[src/rtl/acumulador_exec.sv]
// Accumulator execution stage: latches opcode/operand on exec and applies it to acc one cycle later.
// Optional build macro ACUM_SAT_EN turns soma/sub into saturating operations.
module acumulador_exec #(
  parameter int WIDTH = 8
) (
  input  logic             clk,
  input  logic             rst,
  input  logic [3:0]       op,
  input  logic [WIDTH-1:0] din,
  input  logic             exec,
  output logic             busy,
  output logic             done,
  output logic [WIDTH-1:0] acc,
  output logic             zero,
  output logic             carry,
  output logic             neg,
  output logic             ilegal
);

  typedef enum logic {
    IDLE,
    EXEC
  } state_t;

  localparam logic [3:0] OP_SOMA  = 4'd0;
  localparam logic [3:0] OP_SUB   = 4'd1;
  localparam logic [3:0] OP_AND   = 4'd2;
  localparam logic [3:0] OP_OR    = 4'd3;
  localparam logic [3:0] OP_XOR   = 4'd4;
  localparam logic [3:0] OP_NOT   = 4'd5;
  localparam logic [3:0] OP_ESQ   = 4'd6;
  localparam logic [3:0] OP_DIR   = 4'd7;
  localparam logic [3:0] OP_CARGA = 4'd8;

  state_t           state;
  logic [3:0]       op_q;
  logic [WIDTH-1:0] din_q;

  logic [WIDTH:0]   sum;
  logic [WIDTH:0]   diff;
  logic [WIDTH-1:0] res;
  logic             res_carry;
  logic             res_legal;

  // Result of the latched command, evaluated against the current accumulator.
  // NOTE: every output of this block gets a default first, so no path leaves one unassigned and no latch is inferred.
  always_comb begin
    sum       = {1'b0, acc} + {1'b0, din_q};
    diff      = {1'b0, acc} - {1'b0, din_q};
    res       = acc;
    res_carry = carry;
    res_legal = 1'b1;
    case (op_q)
      OP_SOMA: begin
        res_carry = sum[WIDTH];
`ifdef ACUM_SAT_EN
        res = sum[WIDTH] ? '1 : sum[WIDTH-1:0];
`else
        res = sum[WIDTH-1:0];
`endif
      end
      OP_SUB: begin
        // The extra top bit of the widened difference is the unsigned borrow.
        res_carry = diff[WIDTH];
`ifdef ACUM_SAT_EN
        res = diff[WIDTH] ? '0 : diff[WIDTH-1:0];
`else
        res = diff[WIDTH-1:0];
`endif
      end
      OP_AND: begin
        res       = acc & din_q;
        res_carry = 1'b0;
      end
      OP_OR: begin
        res       = acc | din_q;
        res_carry = 1'b0;
      end
      OP_XOR: begin
        res       = acc ^ din_q;
        res_carry = 1'b0;
      end
      OP_NOT: begin
        res       = ~acc;
        res_carry = 1'b0;
      end
      OP_ESQ: begin
        res       = {acc[WIDTH-2:0], 1'b0};
        res_carry = acc[WIDTH-1];
      end
      OP_DIR: begin
        res       = {1'b0, acc[WIDTH-1:1]};
        res_carry = acc[0];
      end
      OP_CARGA: begin
        res       = din_q;
        res_carry = 1'b0;
      end
      default: res_legal = 1'b0;
    endcase
  end

  // Control FSM with registered status outputs; reset is synchronous and overrides any command.
  // NOTE: all state here uses non-blocking assignments so every register samples pre-edge values.
  always_ff @(posedge clk) begin
    if (rst) begin
      state  <= IDLE;
      op_q   <= '0;
      din_q  <= '0;
      acc    <= '0;
      zero   <= 1'b1;
      carry  <= 1'b0;
      neg    <= 1'b0;
      ilegal <= 1'b0;
      busy   <= 1'b0;
      done   <= 1'b0;
    end else begin
      done <= 1'b0;
      case (state)
        IDLE: begin
          if (exec) begin
            op_q  <= op;
            din_q <= din;
            busy  <= 1'b1;
            state <= EXEC;
          end
        end
        EXEC: begin
          busy  <= 1'b0;
          done  <= 1'b1;
          state <= IDLE;
          if (res_legal) begin
            acc    <= res;
            carry  <= res_carry;
            zero   <= (res == '0);
            neg    <= res[WIDTH-1];
            ilegal <= 1'b0;
          end else begin
            ilegal <= 1'b1;
          end
        end
        default: state <= IDLE;
      endcase
    end
  end

endmodule

[config.mk]
export PLATFORM = asap7
export DESIGN_NAME = acumulador_exec
export DESIGN_NICKNAME = d
export VERILOG_FILES = /design/src/rtl/acumulador_exec.sv
export SDC_FILE = /design/constraint.sdc
export NUM_CORES = 1
export LEC_CHECK = 0
export BUFFER_PORTS_ARGS = -buffer_cell BUFx4_ASAP7_75t_R
export CAP_MARGIN = 20
export CORE_MARGIN = 2.5
export CORE_UTILIZATION = 40
export CORNER = BC
export CTS_CLUSTER_SIZE = 25
export DETAILED_ROUTE_END_ITERATION = 6
export HOLD_SLACK_MARGIN = 8.0
export PLACE_DENSITY = 0.66
export SLEW_MARGIN = 15
export SYNTH_ARGS = -nofsm -noshare
export SYNTH_HDL_FRONTEND = slang
export SYNTH_SLANG_ARGS = --single-unit
[constraint.sdc]
# times in ps, capacitances in fF
create_clock -name clk -period 240 [get_ports clk]
set_input_delay 24 -clock clk [delete_from_list [all_inputs] [get_ports clk]]
set_output_delay 24 -clock clk [all_outputs]
set_load 0.5 [all_outputs]
[asap7_excerpts/config.mk]
# Some lines of asap7/config.mk
# The design's config.mk overrides what is set with ?=.
export DONT_USE_CELLS          = *x1p*_ASAP7* *xp*_ASAP7*
export DONT_USE_CELLS          += SDF* ICG*
export IO_PLACER_H             ?= M4
export IO_PLACER_V             ?= M5
export PLACE_DENSITY ?= 0.60
export MIN_ROUTING_LAYER       ?= M2
export MIN_CLK_ROUTING_LAYER   ?= M4
export MAX_ROUTING_LAYER       ?= M7
[asap7_excerpts/tech.lef]
# Some lines of asap7/lef/asap7_tech_1x_201209.lef
LAYER M2
  TYPE ROUTING ;
  DIRECTION HORIZONTAL ;
  WIDTH 0.018 ;
  PITCH 0.045 0.036 ;
END M2
LAYER M3
  TYPE ROUTING ;
  DIRECTION VERTICAL ;
  PITCH 0.036 ;
  WIDTH 0.018 ;
END M3
LAYER M4
  TYPE ROUTING ;
  DIRECTION HORIZONTAL ;
  PITCH 0.048 ;
  WIDTH 0.024 ;
END M4
LAYER M5
  TYPE ROUTING ;
  DIRECTION VERTICAL ;
  PITCH 0.048 ;
  WIDTH 0.024 ;
END M5
LAYER M6
  TYPE ROUTING ;
  DIRECTION HORIZONTAL ;
  PITCH 0.064 ;
  WIDTH 0.032 ;
END M6
LAYER M7
  TYPE ROUTING ;
  DIRECTION VERTICAL ;
  PITCH 0.064 ;
  WIDTH 0.032 ;
  TYPE ROUTING ;
  DIRECTION VERTICAL ;
END M7
# Some lines of asap7/lef/asap7sc7p5t_28_R_1x_220121a.lef
SITE asap7sc7p5t
  CLASS CORE ;
  SIZE 0.054 BY 0.270 ;
END asap7sc7p5t
[asap7_excerpts/setRC.tcl]
# Some lines of asap7/setRC.tcl
# Resistance in kohm and capacitance in fF, per um of wire. Final timing uses extracted values instead.
set_layer_rc -layer M2 -resistance 4.62311E-02 -capacitance 1.84542E-01
set_layer_rc -layer M3 -resistance 3.63251E-02 -capacitance 1.53955E-01
set_layer_rc -layer M4 -resistance 2.03083E-02 -capacitance 1.89434E-01
set_layer_rc -layer M5 -resistance 1.93005E-02 -capacitance 1.71593E-01
set_layer_rc -layer M6 -resistance 1.18619E-02 -capacitance 1.76146E-01
set_layer_rc -layer M7 -resistance 1.25311E-02 -capacitance 1.47030E-01
set_wire_rc -signal -resistance 3.23151E-02 -capacitance 1.73323E-01
set_wire_rc -clock -resistance 5.13971E-02 -capacitance 1.44549E-01
[asap7_excerpts/cells.lib]
/* Parts of the Liberty data used for synthesis and timing (excerpt, values as in the source).
   Cells: for some kinds of gate, the type with the most total area after synthesis (run 1). It also
   covers part of the worst setup path after layout (run 1). Delay tables are given for some arcs of
   that path, cut to the rows and columns near its slews and loads. Where several tables fit an
   arc's edges, the slowest sets its delay; tables that set no delay on this path are left out.
   Units and nominal conditions, the same in each file, are given once. Other cells, attributes and
   tables are omitted. */
/* asap7/lib/NLDM/asap7sc7p5t_INVBUF_RVT_FF_nldm_220122.lib.gz */
library (asap7sc7p5t_INVBUF_RVT_FF_nldm_211120) {
  delay_model : table_lookup;
  capacitive_load_unit (1,ff);
  leakage_power_unit : "1pW";
  time_unit : "1ps";
  voltage_unit : "1V";
  input_threshold_pct_fall : 50;
  input_threshold_pct_rise : 50;
  nom_temperature : 0;
  nom_voltage : 0.77;
  output_threshold_pct_fall : 50;
  output_threshold_pct_rise : 50;
  slew_lower_threshold_pct_fall : 10;
  slew_lower_threshold_pct_rise : 10;
  slew_upper_threshold_pct_fall : 90;
  slew_upper_threshold_pct_rise : 90;
  operating_conditions (PVT_0P77V_0C) {
    process : 1;
    temperature : 0;
    voltage : 0.77;
  }
  cell (BUFx2_ASAP7_75t_R) {
    area : 0.0729;
    leakage_power () {
      value : 86.9786;
    }
    pin (Y) {
      direction : output;
      function : "A";
    }
    pin (A) {
      direction : input;
      capacitance : 0.577042;
      rise_capacitance : 0.577042;
      fall_capacitance : 0.576706;
    }
  }
}
/* asap7/lib/NLDM/asap7sc7p5t_OA_RVT_FF_nldm_211120.lib.gz */
library (asap7sc7p5t_OA_RVT_FF_nldm_211120) {
  lu_table_template (delay_template_7x7_x1) {
    variable_1 : input_net_transition;
    variable_2 : total_output_net_capacitance;
  }
  cell (OA211x2_ASAP7_75t_R) {
    area : 0.11664;
    leakage_power () {
      value : 109.87;
    }
    pin (Y) {
      direction : output;
      function : "(A1 * B * C) + (A2 * B * C)";
    }
    pin (A1) {
      direction : input;
      capacitance : 0.541166;
      rise_capacitance : 0.536639;
      fall_capacitance : 0.541166;
    }
    pin (A2) {
      direction : input;
      capacitance : 0.570419;
      rise_capacitance : 0.570067;
      fall_capacitance : 0.570419;
    }
    pin (B) {
      direction : input;
      capacitance : 0.437017;
      rise_capacitance : 0.437017;
      fall_capacitance : 0.430291;
    }
    pin (C) {
      direction : input;
      capacitance : 0.447261;
      rise_capacitance : 0.447261;
      fall_capacitance : 0.439142;
    }
  }
  cell (OA222x2_ASAP7_75t_R) {
    area : 0.17496;
    pin (Y) {
      direction : output;
      function : "(A1 * B1 * C1) + (A1 * B1 * C2) + (A1 * B2 * C1) + (A1 * B2 * C2) + (A2 * B1 * C1) + (A2 * B1 * C2) + (A2 * B2 * C1) + (A2 * B2 * C2)";
      timing () {
        related_pin : "B2";
        timing_sense : positive_unate;
        timing_type : combinational;
        when : "(!A1 * A2 * !B1 * !C1 * C2)";
        cell_rise (delay_template_7x7_x1) {
          index_1 ("20, 40, 80");
          index_2 ("1.44, 2.88");
          values ( \
            "28.7636, 31.8453", \
            "32.7292, 35.8303", \
            "38.6559, 41.8492" \
          );
        }
      }
    }
    pin (A1) {
      direction : input;
      capacitance : 0.652848;
      rise_capacitance : 0.652653;
      fall_capacitance : 0.652848;
    }
    pin (A2) {
      direction : input;
      capacitance : 0.609361;
      rise_capacitance : 0.601483;
      fall_capacitance : 0.609361;
    }
    pin (B1) {
      direction : input;
      capacitance : 0.608128;
      rise_capacitance : 0.608128;
      fall_capacitance : 0.601265;
    }
    pin (B2) {
      direction : input;
      capacitance : 0.56258;
      rise_capacitance : 0.561227;
      fall_capacitance : 0.56258;
    }
    pin (C1) {
      direction : input;
      capacitance : 0.611638;
      rise_capacitance : 0.611638;
      fall_capacitance : 0.604465;
    }
    pin (C2) {
      direction : input;
      capacitance : 0.578249;
      rise_capacitance : 0.577228;
      fall_capacitance : 0.578249;
    }
  }
}
/* asap7/lib/NLDM/asap7sc7p5t_SIMPLE_RVT_FF_nldm_211120.lib.gz */
library (asap7sc7p5t_SIMPLE_RVT_FF_nldm_250407) {
  lu_table_template (delay_template_7x7) {
    variable_1 : input_net_transition;
    variable_2 : total_output_net_capacitance;
  }
  cell (FAx1_ASAP7_75t_R) {
    area : 0.20412;
    pin (CON) {
      direction : output;
      function : "(!A * !B) + (!A * !CI) + (!B * !CI)";
    }
    pin (SN) {
      direction : output;
      function : "(A * B * !CI) + (A * !B * CI) + (!A * B * CI) + (!A * !B * !CI)";
      timing () {
        related_pin : "CON";
        timing_sense : negative_unate;
        timing_type : combinational_rise;
        when : "(!A * !B * CI)";
        cell_rise (delay_template_7x7) {
          index_1 ("10, 20, 40");
          index_2 ("0.72, 1.44");
          values ( \
            "9.98035, 12.8611", \
            "12.8218, 16.15", \
            "16.6515, 21.0538" \
          );
        }
      }
    }
    pin (A) {
      direction : input;
      capacitance : 2.04328;
      rise_capacitance : 2.04328;
      fall_capacitance : 2.0414;
    }
    pin (B) {
      direction : input;
      capacitance : 2.24198;
      rise_capacitance : 2.23871;
      fall_capacitance : 2.24198;
    }
    pin (CI) {
      direction : input;
      capacitance : 1.65129;
      rise_capacitance : 1.64904;
      fall_capacitance : 1.65129;
    }
  }
  cell (NAND2x1_ASAP7_75t_R) {
    area : 0.08748;
    cell_leakage_power : 73.0228;
    leakage_power () {
      value : 73.0228;
    }
    pin (Y) {
      direction : output;
      function : "(!A) + (!B)";
    }
    pin (A) {
      direction : input;
      capacitance : 1.07898;
      rise_capacitance : 1.07898;
      fall_capacitance : 1.04531;
    }
    pin (B) {
      direction : input;
      capacitance : 1.08055;
      rise_capacitance : 1.07894;
      fall_capacitance : 1.08055;
    }
  }
  cell (OR2x6_ASAP7_75t_R) {
    area : 0.17496;
    pin (Y) {
      direction : output;
      function : "(A) + (B)";
      timing () {
        related_pin : "B";
        timing_sense : positive_unate;
        timing_type : combinational;
        cell_fall (delay_template_7x7) {
          index_1 ("20, 40");
          index_2 ("2.88, 5.76");
          values ( \
            "21.9088, 23.9224", \
            "25.7401, 27.8116" \
          );
        }
      }
    }
    pin (A) {
      direction : input;
      capacitance : 1.11296;
      rise_capacitance : 1.11296;
      fall_capacitance : 1.11205;
    }
    pin (B) {
      direction : input;
      capacitance : 1.10821;
      rise_capacitance : 1.08337;
      fall_capacitance : 1.10821;
    }
  }
  cell (XNOR2x2_ASAP7_75t_R) {
    area : 0.16038;
    cell_leakage_power : 154.365;
    leakage_power () {
      value : 154.365;
    }
    pin (Y) {
      direction : output;
      function : "(A * B) + (!A * !B)";
    }
    pin (A) {
      direction : input;
      capacitance : 1.08224;
      rise_capacitance : 1.07583;
      fall_capacitance : 1.08224;
    }
    pin (B) {
      direction : input;
      capacitance : 1.01434;
      rise_capacitance : 1.01434;
      fall_capacitance : 0.918217;
    }
  }
}
/* asap7/lib/NLDM/asap7sc7p5t_SEQ_RVT_FF_nldm_220123.lib */
library (asap7sc7p5t_SEQ_RVT_FF_nldm_220123) {
  lu_table_template (delay_template_7x7) {
    variable_1 : input_net_transition;
    variable_2 : total_output_net_capacitance;
  }
  cell (DFFHQNx1_ASAP7_75t_R) {
    area : 0.2916;
    leakage_power () {
      value : 150.698;
    }
    pin (QN) {
      direction : output;
      function : "IQN";
      timing () {
        related_pin : "CLK";
        timing_sense : non_unate;
        timing_type : rising_edge;
        cell_fall (delay_template_7x7) {
          index_1 ("20, 40");
          index_2 ("2.88, 5.76");
          values ( \
            "45.8049, 54.6668", \
            "49.7248, 58.5865" \
          );
        }
      }
    }
    pin (CLK) {
      direction : input;
      capacitance : 0.52201;
      rise_capacitance : 0.517449;
      fall_capacitance : 0.52201;
    }
    pin (D) {
      direction : input;
      capacitance : 0.62135;
      rise_capacitance : 0.62135;
      fall_capacitance : 0.619256;
    }
    ff (IQN,IQNN) {
      clocked_on : "CLK";
      next_state : "!D";
    }
  }
}
### Word-level counts from Yosys, hierarchy flattened

Cells that the tools add are included.
Widths: inputs -> output; s select.

* flip-flop bits (word level): 27
* bits of input ports: 15
* output and inout bits: 14
* logic and storage cells: 43

* add/subtract/negate cells: 2
* equality and inequality tests: 9
* mux-type cells: 9
* bitwise logic cells: 5
* reduce and logical (&&, ||, !) cells: 8

Operator list (number)
* $pmux 8 s9: 1
* $eq 4x3->1 const B: 4
* $add 8x8->9: 1
* $reduce_or 9->1: 1
* $sub 8x8->9: 1
* $and 8x8->8: 1
* $eq 4x2->1 const B: 2
* $logic_not 8->1: 1
* $not 8->8: 1
* $or 8x8->8: 1
* $xor 8x8->8: 1
* $mux 1: 5
* $pmux 1 s5: 1
* $reduce_bool 5->1: 1
* $reduce_or 5->1: 1
* $eq 4x1->1 const B: 1
* $eq 4x4->1 const B: 1
* $logic_not 4->1: 1
* $pmux 1 s2: 2
* $reduce_and 2->1: 2
* $reduce_and 3->1: 1
* $ne 2x2->1 const B: 1
* $not 1->1: 1

### Longest topological paths before layout

Gate-level depths: netlist (run 1).

* word-level depth: 4
* gate-level depth with buffers: 12
* mapped depth without buffers: 11

### Worst setup path after synthesis (run 1)

Ideal clock, no wire load.

* path kind: register -> register
* start: reg acc[1]
* end: reg zero
* setup time: 15.1 ps
* data arrival time: 259.5 ps
* required time: 224.9 ps
* slack: -34.7 ps
* cell stages (with the launch flop): 10
* path buffers: 1
* period minus slack after synthesis: 274.7 ps
* path through: DFFHQNx1 > BUFx2 > MAJx2 > INVx1 > FAx1 > OA222x2 > AND5x1 > OA211x2 > AND5x2 > AO31x2

* longest elaborated chain between the ends: 3
* elaborated cells between the ends (all ways): 8
* classes of those cells: 2 x add/sub; 1 x mux; 4 x bitwise; 1 x reduce/logical

Ends and longest elaborated chain
* start, declared: RTL line 13 `output logic [WIDTH-1:0] acc,`
* start signal, assigned: RTL line 133 `acc <= res;`
* $sub 8x8->9 (tied with other cells): RTL line 49 `diff = {1'b0, acc} - {1'b0, din_q};`
* $pmux 8 s9 (*): RTL line 53 `case (op_q)`
* $logic_not 8->1 (*): RTL line 135 `zero <= (res == '0);`
* end signal, assigned: RTL line 135
* end, declared: RTL line 14 `output logic zero,`

Mark *: on every way between the ends. The rest lies on a longest branch, timed or not.
A chain may end at the register's enable or synchronous reset.

### Worst setup path in the final report (run 1)

* start: reg acc[0]
* end: reg zero

The elaborated chain is that of the path after synthesis.

### The excerpt's cells in the synthesized netlist (run 1)

Instances and area
* DFFHQNx1: number 26, area of all instances 7.582 um2
* OA211x2: number 33, area of all instances 3.849 um2
* NAND2x1: number 27, area of all instances 2.362 um2
* XNOR2x2: number 12, area of all instances 1.925 um2
* BUFx2: number 22, area of all instances 1.604 um2
* OA222x2: number 4, area of all instances 0.700 um2
* FAx1: number 2, area of all instances 0.408 um2
* OR2x6: number 1, area of all instances 0.175 um2
* types not in the excerpt (36): number 220, area of all instances 23.168 um2
* total: number 347, area of all instances 41.772 um2

### Worst setup path after layout (run 1), arc by arc

With extracted wires. A load is pins plus wire; the timer also models wire resistance, so a delay can differ from the table's value at that load.

* path kind: register -> register
* clock arrival at the launching flip-flop: 39.3 ps

Arcs
* DFFHQNx1: timing arc CLK -> QN, edge in and out rise -> fall, wire delay to the input 0.0 ps, input slew 35.5 ps, fanout 4, load 3.84 fF, arc delay 51.7 ps, arrival at the output 91.0 ps
* OR2x6: timing arc B -> Y, edge in and out fall -> fall, wire delay to the input 0.2 ps, input slew 30.3 ps, fanout 2, load 1.46 fF, arc delay 22.9 ps, arrival at the output 114.0 ps
* MAJx2: timing arc A -> Y, edge in and out fall -> fall, wire delay to the input 0.1 ps, input slew 7.1 ps, fanout 1, load 1.34 fF, arc delay 19.2 ps, arrival at the output 133.3 ps
* INVx2: timing arc A -> Y, edge in and out fall -> rise, wire delay to the input 0.0 ps, input slew 8.6 ps, fanout 1, load 2.23 fF, arc delay 7.0 ps, arrival at the output 140.3 ps
* FAx1: timing arc A -> CON, edge in and out rise -> fall, wire delay to the input 0.2 ps, input slew 9.1 ps, fanout 2, load 1.51 fF, arc delay 15.5 ps, arrival at the output 156.0 ps
* FAx1: timing arc CON -> SN, edge in and out fall -> rise, wire delay to the input 0.0 ps, input slew 26.8 ps, fanout 1, load 0.68 fF, arc delay 13.9 ps, arrival at the output 169.9 ps
* OA222x2: timing arc B2 -> Y, edge in and out rise -> rise, wire delay to the input 0.1 ps, input slew 25.7 ps, fanout 1, load 0.59 fF, arc delay 28.1 ps, arrival at the output 198.0 ps
* AND5x1: timing arc C -> Y, edge in and out rise -> rise, wire delay to the input 0.0 ps, input slew 8.9 ps, fanout 1, load 0.66 fF, arc delay 28.6 ps, arrival at the output 226.6 ps
* OA211x2: timing arc B -> Y, edge in and out rise -> rise, wire delay to the input 0.1 ps, input slew 11.9 ps, fanout 2, load 1.95 fF, arc delay 22.4 ps, arrival at the output 249.1 ps
* AND5x2: timing arc A -> Y, edge in and out rise -> rise, wire delay to the input 0.2 ps, input slew 11.8 ps, fanout 1, load 1.73 fF, arc delay 24.3 ps, arrival at the output 273.5 ps
* AO31x2: timing arc A1 -> Y, edge in and out rise -> rise, wire delay to the input 0.2 ps, input slew 12.8 ps, fanout 1, load 0.79 fF, arc delay 16.3 ps, arrival at the output 290.1 ps

* data arrival time: 290.1 ps
* required time: 273.2 ps
* slack: -16.9 ps

==> results of run 1 <==
logic make-up after synthesis:
logic type                 Yosys count  share of synthesized area, %
DFF                                 26                         18.15
adders and majority gates           10                         3.490
and+or+nand+nor                    125                         29.08
buffers and inverters               62                         9.808
AOI/OAI and AO/OA                  111                         34.49
xor gates and xnor gates            13                         4.991
timing repair:
action | in CTS | in global routing
endpoints found under the hold margin | 20 | 0
pin swaps | 1 | 17
setup buffers | 1 | 4
resized for setup | 0 | 5
hold buffers | 14 | 0
endpoints found under the setup margin | 3 | 7
report_power, final:
part / internal [mW] / switching (mW) / leakage (nW)
Combinational: 0.186 / 0.159 / 32.4
Clock: 0.0272 / 0.0546 / 0.217
Sequential: 0.178 / 0.0173 / 4.30
synth_stat cells (all sizes together) (12+ instances only):
library cell,n
INV,29
XNOR2,12
AO21,15
AND3,12
BUF,33
OR4,13
NAND2,29
OR3,15
OA21,15
AND2,13
DFFHQN,26
OA211,33
registers in the layout, summed over array words and instances (netlist names):
signal,count
din_q,8
done,1
carry,1
state,1
op_q,4
zero,1
busy,1
ilegal,1
acc,8
worst min-delay path: cells and delay by family:
family / cells / cell delay, ps
buf+inv: 2 / 31
simple gates: 1 / 8
metrics by stage:
step                setup WS [ps]  cell area [sq um]  TNS, ps  cells
detailed placement         -19.07              49.69   -39.87    476
global route               -25.70              51.50   -73.30    498
finish                     -16.88              51.50   -39.37    498
CTS                        -17.44              51.13   -39.78    495
global placement           -16.37              49.69   -32.30    476
floorplan                  -22.34              42.09   -33.64    347
routing by layer:
layer	vias up	wire, microns	part of all wire (%)	global-route usage, %
M7	-	0	0	0
M6	0	0	0	0
M5	0	20	1.9	0.7811
M4	19	92	8.6	1.926
M3	165	547	51	11.70
M2	2015	408	38	12.11
M1	1447	-	-	-
layout make-up:
| class | count | area (sq um) |
|---|---|---|
| Inverter | 29 | 1.356 |
| Multi-Input combinational cell | 259 | 30.25 |
| Fill cell | 568 | 49.92 |
| Tap cell | 74 | 2.158 |
| Sequential cell | 26 | 7.625 |
| Clock buffer | 4 | 0.3353 |
| Timing Repair Buffer | 106 | 9.769 |
final timing paths:
kind	startpoint	to	slack [ps]	cells after the start
hold / removal	rst	done$_SDFF_PP0_	10	3
setup / recovery	acc[0]$_SDFFE_PP0P_	zero$_SDFFE_PP1P_	-17	9
hold reg to reg	acc[3]$_SDFFE_PP0P_	acc[3]$_SDFFE_PP0P_	54	1
setup reg to reg	acc[0]$_SDFFE_PP0P_	zero$_SDFFE_PP1P_	-17	9
==> results.md, run 1 <==
* Die H at 15.22 microns
* Pins Over Slew Limit at 0
* Clk root buf: BUFx2
* P per Cell Area at 12100 mW/mm^2
* Full die area at 231.6 sq um
* Largest cells by area after synthesis: DFFHQNx1 18%, OA211x2 9.2%, NAND2x1 5.7%, XNOR2x2 4.6%, BUFx2 3.8%
* Critical-path top delay cell: DFFHQNx1
* Mean Syn Cell Area at 0.1204 sq um
* Worst-margin pin slew at 83.97 ps
* Worst EP required at 273 ps
* CP Max Fanout at 4
* Critical Path AT at 290 ps
* Post-route antenna net violation count at 0
* Final nets at 442
* DRT iter0 DRCs at 84
* Total core area at 101.4 sq um
* Htree depth at 1
* Synth area leader: DFFHQNx1
* Largest net degree at the start of global routing at 26
* IO Count at 29
* Register area share after synthesis at 18.15%
* Setup Viol. Count Final at 3
* Min Hold Slack at 9.618 ps
* Placer Congestion at 0.5706
* Diode count at 0
* Max Clk Rate at 3.893 GHz
* DP Wirelength at 859.5 microns
* Via count at 3646
* Post-synth ARST share at 0%
* Vias in the first global route at 3351
* Crit-path leading delay family: simple AND/OR/NAND/NOR gates
* Critical path, cell by cell: OR2x6 -> MAJx2 -> INVx2 -> FAx1 -> OA222x2 -> AND5x1 -> OA211x2 -> AND5x2 -> AO31x2
* Most frequent cells in the layout: 58 x BUFx3, 33 x OA211x2, 28 x BUFx4, 27 x NAND2x1
* Skew final at 5.193 ps
* Drt pass-1 iters at 3
* Worst Hold Class: in2reg
* Clock slew at reported path FFs at 38 ps
* Syn-to-layout area delta at 23.28%
* Slew margin rel. at 73.76%
* CP max stage delay at 52 ps
* Design Power at 622.9 uW
* Max-cap violations at 0
* Final routed DRC violation total at 0
* Initial core utilization at 41.19%
* Crit Path Category: reg2reg
* CTS Buffer Depth at 2
* Failing checks: setup timing
* Final Util at 50.78%
* Post-synth top area share at 18.15%
* Routed WL per cell at 2.145 microns
* Fin. Hold Viols at 0
* First-pass GRT wire length at 1.701 mm
* Via density at 7.321
* Worst setup SP type: register
* Ys flop type: DFFHQNx1
* WL final at 1.068 mm
* Synth cell types at 44
* Yosys warns at 1
* CTS tree: done
* Flops & latches, synth at 26
* Syn Inst Count at 347
* Sink Count at 26
* Remaining Overflow, GRT at 0
* Share of cells above drive strength 1 at 55.66%
* Syn Nets at 364
* TritonCTS buffer count at 3
* Number of core rows at 37
* Status: finished with violations
* Synth Cell Area at 41.77 sq um
* Unrepaired setup endpoints after global routing: yes
* Sum of buffers and inverters on the critical path at 1
* Commonest non-fill, non-tap cell in the layout: BUFx3
* Die width at 15.22 microns
* Worst-Skew Late Latency at 40 ps
* Minimum clock period at 256.9 ps
* Global Route Usage Sum at 5.522%
* Final period util at 107.0%
* Final setup margin at -16.88 ps
* Leak at 36.90 nW
* CP Capture Type: register
* Number of buffers added on ports at 28
* Worst vdd ir at 4.319 mV
No activity file was read; power rests on OpenSTA's default activity.
==> run 2, diff against run 1 <==
--- a/config.mk
+++ b/config.mk
@@ -10,10 +10,12 @@
 export CORE_MARGIN = 2.5
 export CORE_UTILIZATION = 40
 export CORNER = BC
+export CTS_BUF_LIST = BUFx16f_ASAP7_75t_R
 export CTS_CLUSTER_SIZE = 25
 export DETAILED_ROUTE_END_ITERATION = 6
 export HOLD_SLACK_MARGIN = 8.0
 export PLACE_DENSITY = 0.66
+export REMOVE_ABC_BUFFERS = 1
 export SLEW_MARGIN = 15
 export SYNTH_ARGS = -nofsm -noshare
 export SYNTH_HDL_FRONTEND = slang
==> run 2 against run 1 <==
The flow still finishes with violations (setup timing). Hold slack better by 1.4 ps. Sequential share of layout area is 0.13 points higher. Die area stayed put. Total power is 16% higher. Combinational power hardly changed. Critical endpoint unchanged. Largest cell class unchanged.
==> results.md, run 2 (same netlist as run 1, synthesis figures left out) <==
* Reg2reg path depth at 10
* Syn-to-layout area delta at 22.20%
* Via density at 7.538
* Crit Path Category: reg2reg
* Final setup margin at -8.137 ps
* Cts hold-fix bufs at 0
* Pre-CTS setup slack at -21.19 ps
* IO Count at 29
* Max Clk Rate at 4.030 GHz
* Fin cells at 481
* Fin. Hold Viols at 0
* Pins Over Slew Limit at 0
* CTS tree: done
* Status: finished with violations
* Final nets at 425
* CTS Buffer Depth at 2
* First-pass GRT wire length at 1.669 mm
* Htree depth at 1
* Worst setup SP type: register
* Post-route antenna net violation count at 0
* Diode count at 0
* Worst vdd ir at 4.700 mV
* Remaining Overflow, GRT at 0
* Placer Congestion at 0.5777
* TritonCTS buffer count at 3
* DRT iter0 DRCs at 82
* Fillers at 517
* GR Util M3 at 10.77%
* Int Power at 479.7 uW
* Most frequent cells in the layout: 52 x BUFx3, 33 x OA211x2, 28 x BUFx4, 27 x NAND2x1, 24 x INVx1
* Number of core rows at 37
* Most Used Layer, Global Route: M2
* Worst Hold Class: in2reg
* Final routed DRC violation total at 0
* Commonest non-fill, non-tap cell in the layout: BUFx3
* Sw frac at 33.69%
* Worst reg2reg setup slack at -8 ps
* Setup Viol. Count Final at 2
* Net Switching at 243.8 uW
* Grt M4 use at 0.9206%
* Routed WL per cell at 2.198 microns
* Largest regs: acc: 8 flops, din_q: 8 flops, op_q: 4 flops
* Design area at 51.04 sq um
* R2r endpoint: zero$_SDFFE_PP1P_
* Die width at 15.22 microns
* Failing checks: setup timing
* Critical Path AT at 271 ps
* Number of buffers added on ports at 28
* Unrepaired setup endpoints after global routing: yes
* Hold_sp: rst
* Initial core utilization at 41.19%
* Via count at 3626
* Post-DP Area at 49.06 sq um
* Final period util at 103.4%
* Total core area at 101.4 sq um
* Die H at 15.22 microns
* Combinational share of power at 47.5%
* Max-cap violations at 0
* Sink Count at 26
* Drt pass-1 iters at 4
* Final Util at 50.33%
* Share of cells above drive strength 1 at 53.56%
* CP Capture Type: register
* M2 Resource Use GR at 12.83%
* Slew margin rel. at 73.91%
* Worst R2R Start: acc[0]$_SDFFE_PP0P_
* P per Cell Area at 14170 mW/mm^2
* Skew final at 2.409 ps
* DP Wirelength at 826.9 microns
* Design Power at 723.5 uW
* Worst-margin pin slew at 83.50 ps
* Flop pwr share at 27.0%
* Largest net degree at the start of global routing at 26
* Global Route Usage Sum at 5.481%
* Minimum clock period at 248.1 ps
* Clk pwr share at 25.5%
* Placed Cells at 469
* Worst EP required at 263 ps
* Leak at 37.08 nW
* Clk root buf: BUFx16f
* Hold path cells at 2
* CP Max Fanout at 3
* WL final at 1.057 mm
* Vias in the first global route at 3287
* Hold Path Sink: done$_SDFF_PP0_
* Worst-Skew Late Latency at 32 ps
* Clock slew at reported path FFs at 11 ps
* Full die area at 231.6 sq um
==> run 2: metrics by stage <==
step | setup TNS (ps) | hold WS [ps]
2_1_floorplan | -182.4 | 19.21
3_3_place_gp | -23.90 | 43.33
3_5_place_dp | -35.95 | 43.37
4_1_cts | -19.73 | 9.908
5_1_grt | -37.43 | 10.03
6_report | -12.85 | 11.03
==> run 2: area by class of cell <==
cell class	count	area, sq um	area share (%)
Inverter	29	1.341	2.628
Multi-Input combinational cell	259	30.17	59.10
Sequential cell	26	7.625	14.94
Timing Repair Buffer	89	8.719	17.08
Tap cell	74	2.158	4.227
Clock buffer	3	0.9623	1.885
Clock inverter	1	0.07290	0.1428
==> run 2: critical path: stages (launching register included) <==
cell	delay, ps
DFFHQNx1	40
BUFx3	18
AND2x4	14
FAx1	20
XNOR2x2	26
XNOR2x2	25
NAND2x1	7
AND5x1	28
OA211x2	22
AND5x2	24
AO31x2	16
==> run 2: what timing repair did <==
| item | CTS | global route |
|---|---|---|
| gates resized for setup | 4 | 3 |
| pin swaps | 15 | 13 |
| setup buffers | 4 | 5 |
| endpoints found under the setup margin | 4 | 5 |
==> run 2: power groups by stage <==
| stage | combinational (mW) | clock (mW) | sequential, mW |
|---|---|---|---|
| after floorplan | 0.222 | 0 | 0.221 |
| after global placement | 0.330 | 0 | 0.200 |
| after detailed placement | 0.332 | 0 | 0.200 |
| after CTS | 0.340 | 0.185 | 0.196 |
| after global routing | 0.357 | 0.190 | 0.196 |
| final | 0.344 | 0.185 | 0.195 |
==> run 2: routing by layer <==
layer | share of wire [%] | wire [microns]
M7 | 0 | 0
M2 | 39 | 413
M6 | 0 | 0
M4 | 7.9 | 84
M3 | 49 | 513
M5 | 4.3 | 45
==> run 2: how the worst max path moves through the flow <==
stage | from | to | slack, ps | depth (start not counted)
2_1_floorplan | din_q[1]$_SDFFE_PP0P_ | zero$_SDFFE_PP1P_ | -43 | 9
3_3_place_gp | acc[0]$_SDFFE_PP0P_ | zero$_SDFFE_PP1P_ | -17 | 9
3_5_place_dp | acc[0]$_SDFFE_PP0P_ | zero$_SDFFE_PP1P_ | -21 | 9
4_1_cts | acc[0]$_SDFFE_PP0P_ | zero$_SDFFE_PP1P_ | -9 | 11
5_1_grt | acc[0]$_SDFFE_PP0P_ | zero$_SDFFE_PP1P_ | -16 | 11
6_report | acc[0]$_SDFFE_PP0P_ | zero$_SDFFE_PP1P_ | -8 | 10
==> run 3, diff against run 2 <==
--- a/config.mk
+++ b/config.mk
@@ -16,6 +16,7 @@
 export HOLD_SLACK_MARGIN = 8.0
 export PLACE_DENSITY = 0.66
 export REMOVE_ABC_BUFFERS = 1
+export SKIP_LAST_GASP = 1
 export SLEW_MARGIN = 15
 export SYNTH_ARGS = -nofsm -noshare
 export SYNTH_HDL_FRONTEND = slang
==> run 3 against run 2 <==
The flow still finishes with violations (setup timing). Critical path depth stayed put. Non-clock buffer count unchanged. Clock skew is 0.095 ps lower. Final cell count is the same. Flip-flop and latch count stayed put.
==> results.md, run 3 (same netlist as run 1, synthesis figures left out) <==
* Die width at 15.22 microns
* Final routed DRC violation total at 0
* Largest net degree at the start of global routing at 26
* First-pass GRT wire length at 1.670 mm
* Final setup margin at -8.303 ps
* Failing checks: setup timing
* Max-cap violations at 0
* Combinational share of power at 47.5%
* Via count at 3641
* Worst-Skew Late Latency at 31 ps
* Min Hold Slack at 11.32 ps
* Leak at 37.04 nW
* Total core area at 101.4 sq um
* Register Area at 7.625 sq um
* R2r endpoint: zero$_SDFFE_PP1P_
* Remaining Overflow, GRT at 0
* Worst setup SP type: register
* Worst reg2reg setup slack at -8 ps
* Largest regs: acc: 8 flops, din_q: 8 flops, op_q: 4 flops
* Initial core utilization at 41.19%
* WL M3 at 518 microns
* Net Switching at 243.9 uW
* Final nets at 425
* Crit-path leading delay family: simple AND/OR/NAND/NOR gates
* Routed WL per cell at 2.210 microns
* TritonCTS buffer count at 3
* Sum of buffers and inverters on the critical path at 1
* Flop pwr share at 27.0%
* DP Wirelength at 826.9 microns
* Worst vdd ir at 4.676 mV
* Post-route antenna net violation count at 0
* Minimum clock period at 248.3 ps
* Fillers at 519
* Critical Path AT at 271 ps
* Multi-input gate area at 30.15 sq um
* Fin. Hold Viols at 0
* Sw frac at 33.71%
* Slew margin rel. at 74.01%
* Hold path cells at 2
* DRT iter0 DRCs at 79
* Full die area at 231.6 sq um
* Critical-path top delay cell: DFFHQNx1
* Die H at 15.22 microns
* Placed Cells at 469
* Critical path depth at 10
* Clk pwr share at 25.5%
* Share of cells above drive strength 1 at 53.32%
* CP Capture Type: register
* Skew final at 2.314 ps
* DR WL M4 at 86 microns
* Clock slew at reported path FFs at 11 ps
* Unrepaired setup endpoints after global routing: yes
* Setup TNS at -13.09 ps
* Diode count at 0
* Critical path, cell by cell: BUFx3 -> AND2x4 -> FAx1 -> XNOR2x2 -> XNOR2x2 -> NAND2x1 -> AND5x1 -> OA211x2 -> AND5x2 -> AO31x2
* Number of buffers added on ports at 28
* Worst Hold Class: in2reg
* Max Clk Rate at 4.027 GHz
* Clk root buf: BUFx16f
* Vias in the first global route at 3282
* Fin cells at 481
* Design area at 51.03 sq um
* P per Cell Area at 14180 mW/mm^2
* Design Power at 723.7 uW
* Pins Over Slew Limit at 0
* WL final at 1.063 mm
* Status: finished with violations
* CP max stage delay at 40 ps
* Worst-margin pin slew at 83.16 ps
* Int Power at 479.7 uW
* Via density at 7.570
* Global Route Usage Sum at 5.487%
* CP Max Fanout at 3
* Final period util at 103.5%
* Crit Path Category: reg2reg
* Reg2reg path depth at 10
* Number of core rows at 37
* Placer Congestion at 0.5777
* IO Count at 29
* M2 wire length at 411 microns
* Pre-CTS setup slack at -21.19 ps
* Setup Viol. Count Final at 2
* CTS tree: done
* Cts hold-fix bufs at 0
* Hold Path Sink: done$_SDFF_PP0_
* Sink Count at 26
* Hold_sp: rst
* Htree depth at 1
* Final Util at 50.32%
* Commonest non-fill, non-tap cell in the layout: BUFx3
* Most frequent cells in the layout: 52 x BUFx3, 33 x OA211x2, 28 x BUFx4, 27 x NAND2x1, 24 x INVx1
* Syn-to-layout area delta at 22.16%
* Post-DP Area at 49.06 sq um
* Worst EP required at 263 ps
* Drt pass-1 iters at 4
* CTS Buffer Depth at 2
* CP most frequent cell: XNOR2x2
* Worst R2R Start: acc[0]$_SDFFE_PP0P_
## run 3: power groups by stage
stage	Clock, mW	Sequential [mW]	Combinational, mW
floorplan	0	0.221	0.222
global placement	0	0.200	0.330
detailed placement	0	0.200	0.332
CTS	0.185	0.196	0.339
global route	0.190	0.196	0.357
finish	0.184	0.195	0.344
## run 3: layout make-up
type,instances,share of cell area (%)
Inverter,29,2.629
Clock buffer,3,1.886
Clock inverter,1,0.1429
Timing Repair Buffer,89,17.09
Sequential cell,26,14.94
Multi-Input combinational cell,259,59.09
Tap cell,74,4.229
## run 3: layer usage
metal	part of all wire [%]	vias up	global-route usage, %
M7	0	-	0
M6	0	0	0
M5	4.3	0	1.979
M4	8.1	29	0.9206
M3	49	198	10.76
M2	39	2001	12.87
M1	-	1413	-
## run 3: how the worst max path moves through the flow
| stage | slack, ps | startpoint | endpoint |
|---|---|---|---|
| 3_5_place_dp | -21 | acc[0]$_SDFFE_PP0P_ | zero$_SDFFE_PP1P_ |
| 3_3_place_gp | -17 | acc[0]$_SDFFE_PP0P_ | zero$_SDFFE_PP1P_ |
| 6_report | -8 | acc[0]$_SDFFE_PP0P_ | zero$_SDFFE_PP1P_ |
| 2_1_floorplan | -43 | din_q[1]$_SDFFE_PP0P_ | zero$_SDFFE_PP1P_ |
| 4_1_cts | -9 | acc[0]$_SDFFE_PP0P_ | zero$_SDFFE_PP1P_ |
| 5_1_grt | -16 | acc[0]$_SDFFE_PP0P_ | zero$_SDFFE_PP1P_ |
## run 3: what timing repair did
item | CTS | global route
gates cloned | 0 | 0
pin swaps | 14 | 12
setup endpoints to repair | 4 | 5
resized for setup | 3 | 2
hold endpoints to repair | 0 | 0
setup buffers | 4 | 5
## run 3: worst register-to-register path: stages, from the launching register on
cell,delay [ps]
DFFHQNx1,40
BUFx3,18
AND2x4,14
FAx1,20
XNOR2x2,26
XNOR2x2,25
NAND2x1,7
AND5x1,28
OA211x2,22
AND5x2,24
AO31x2,16
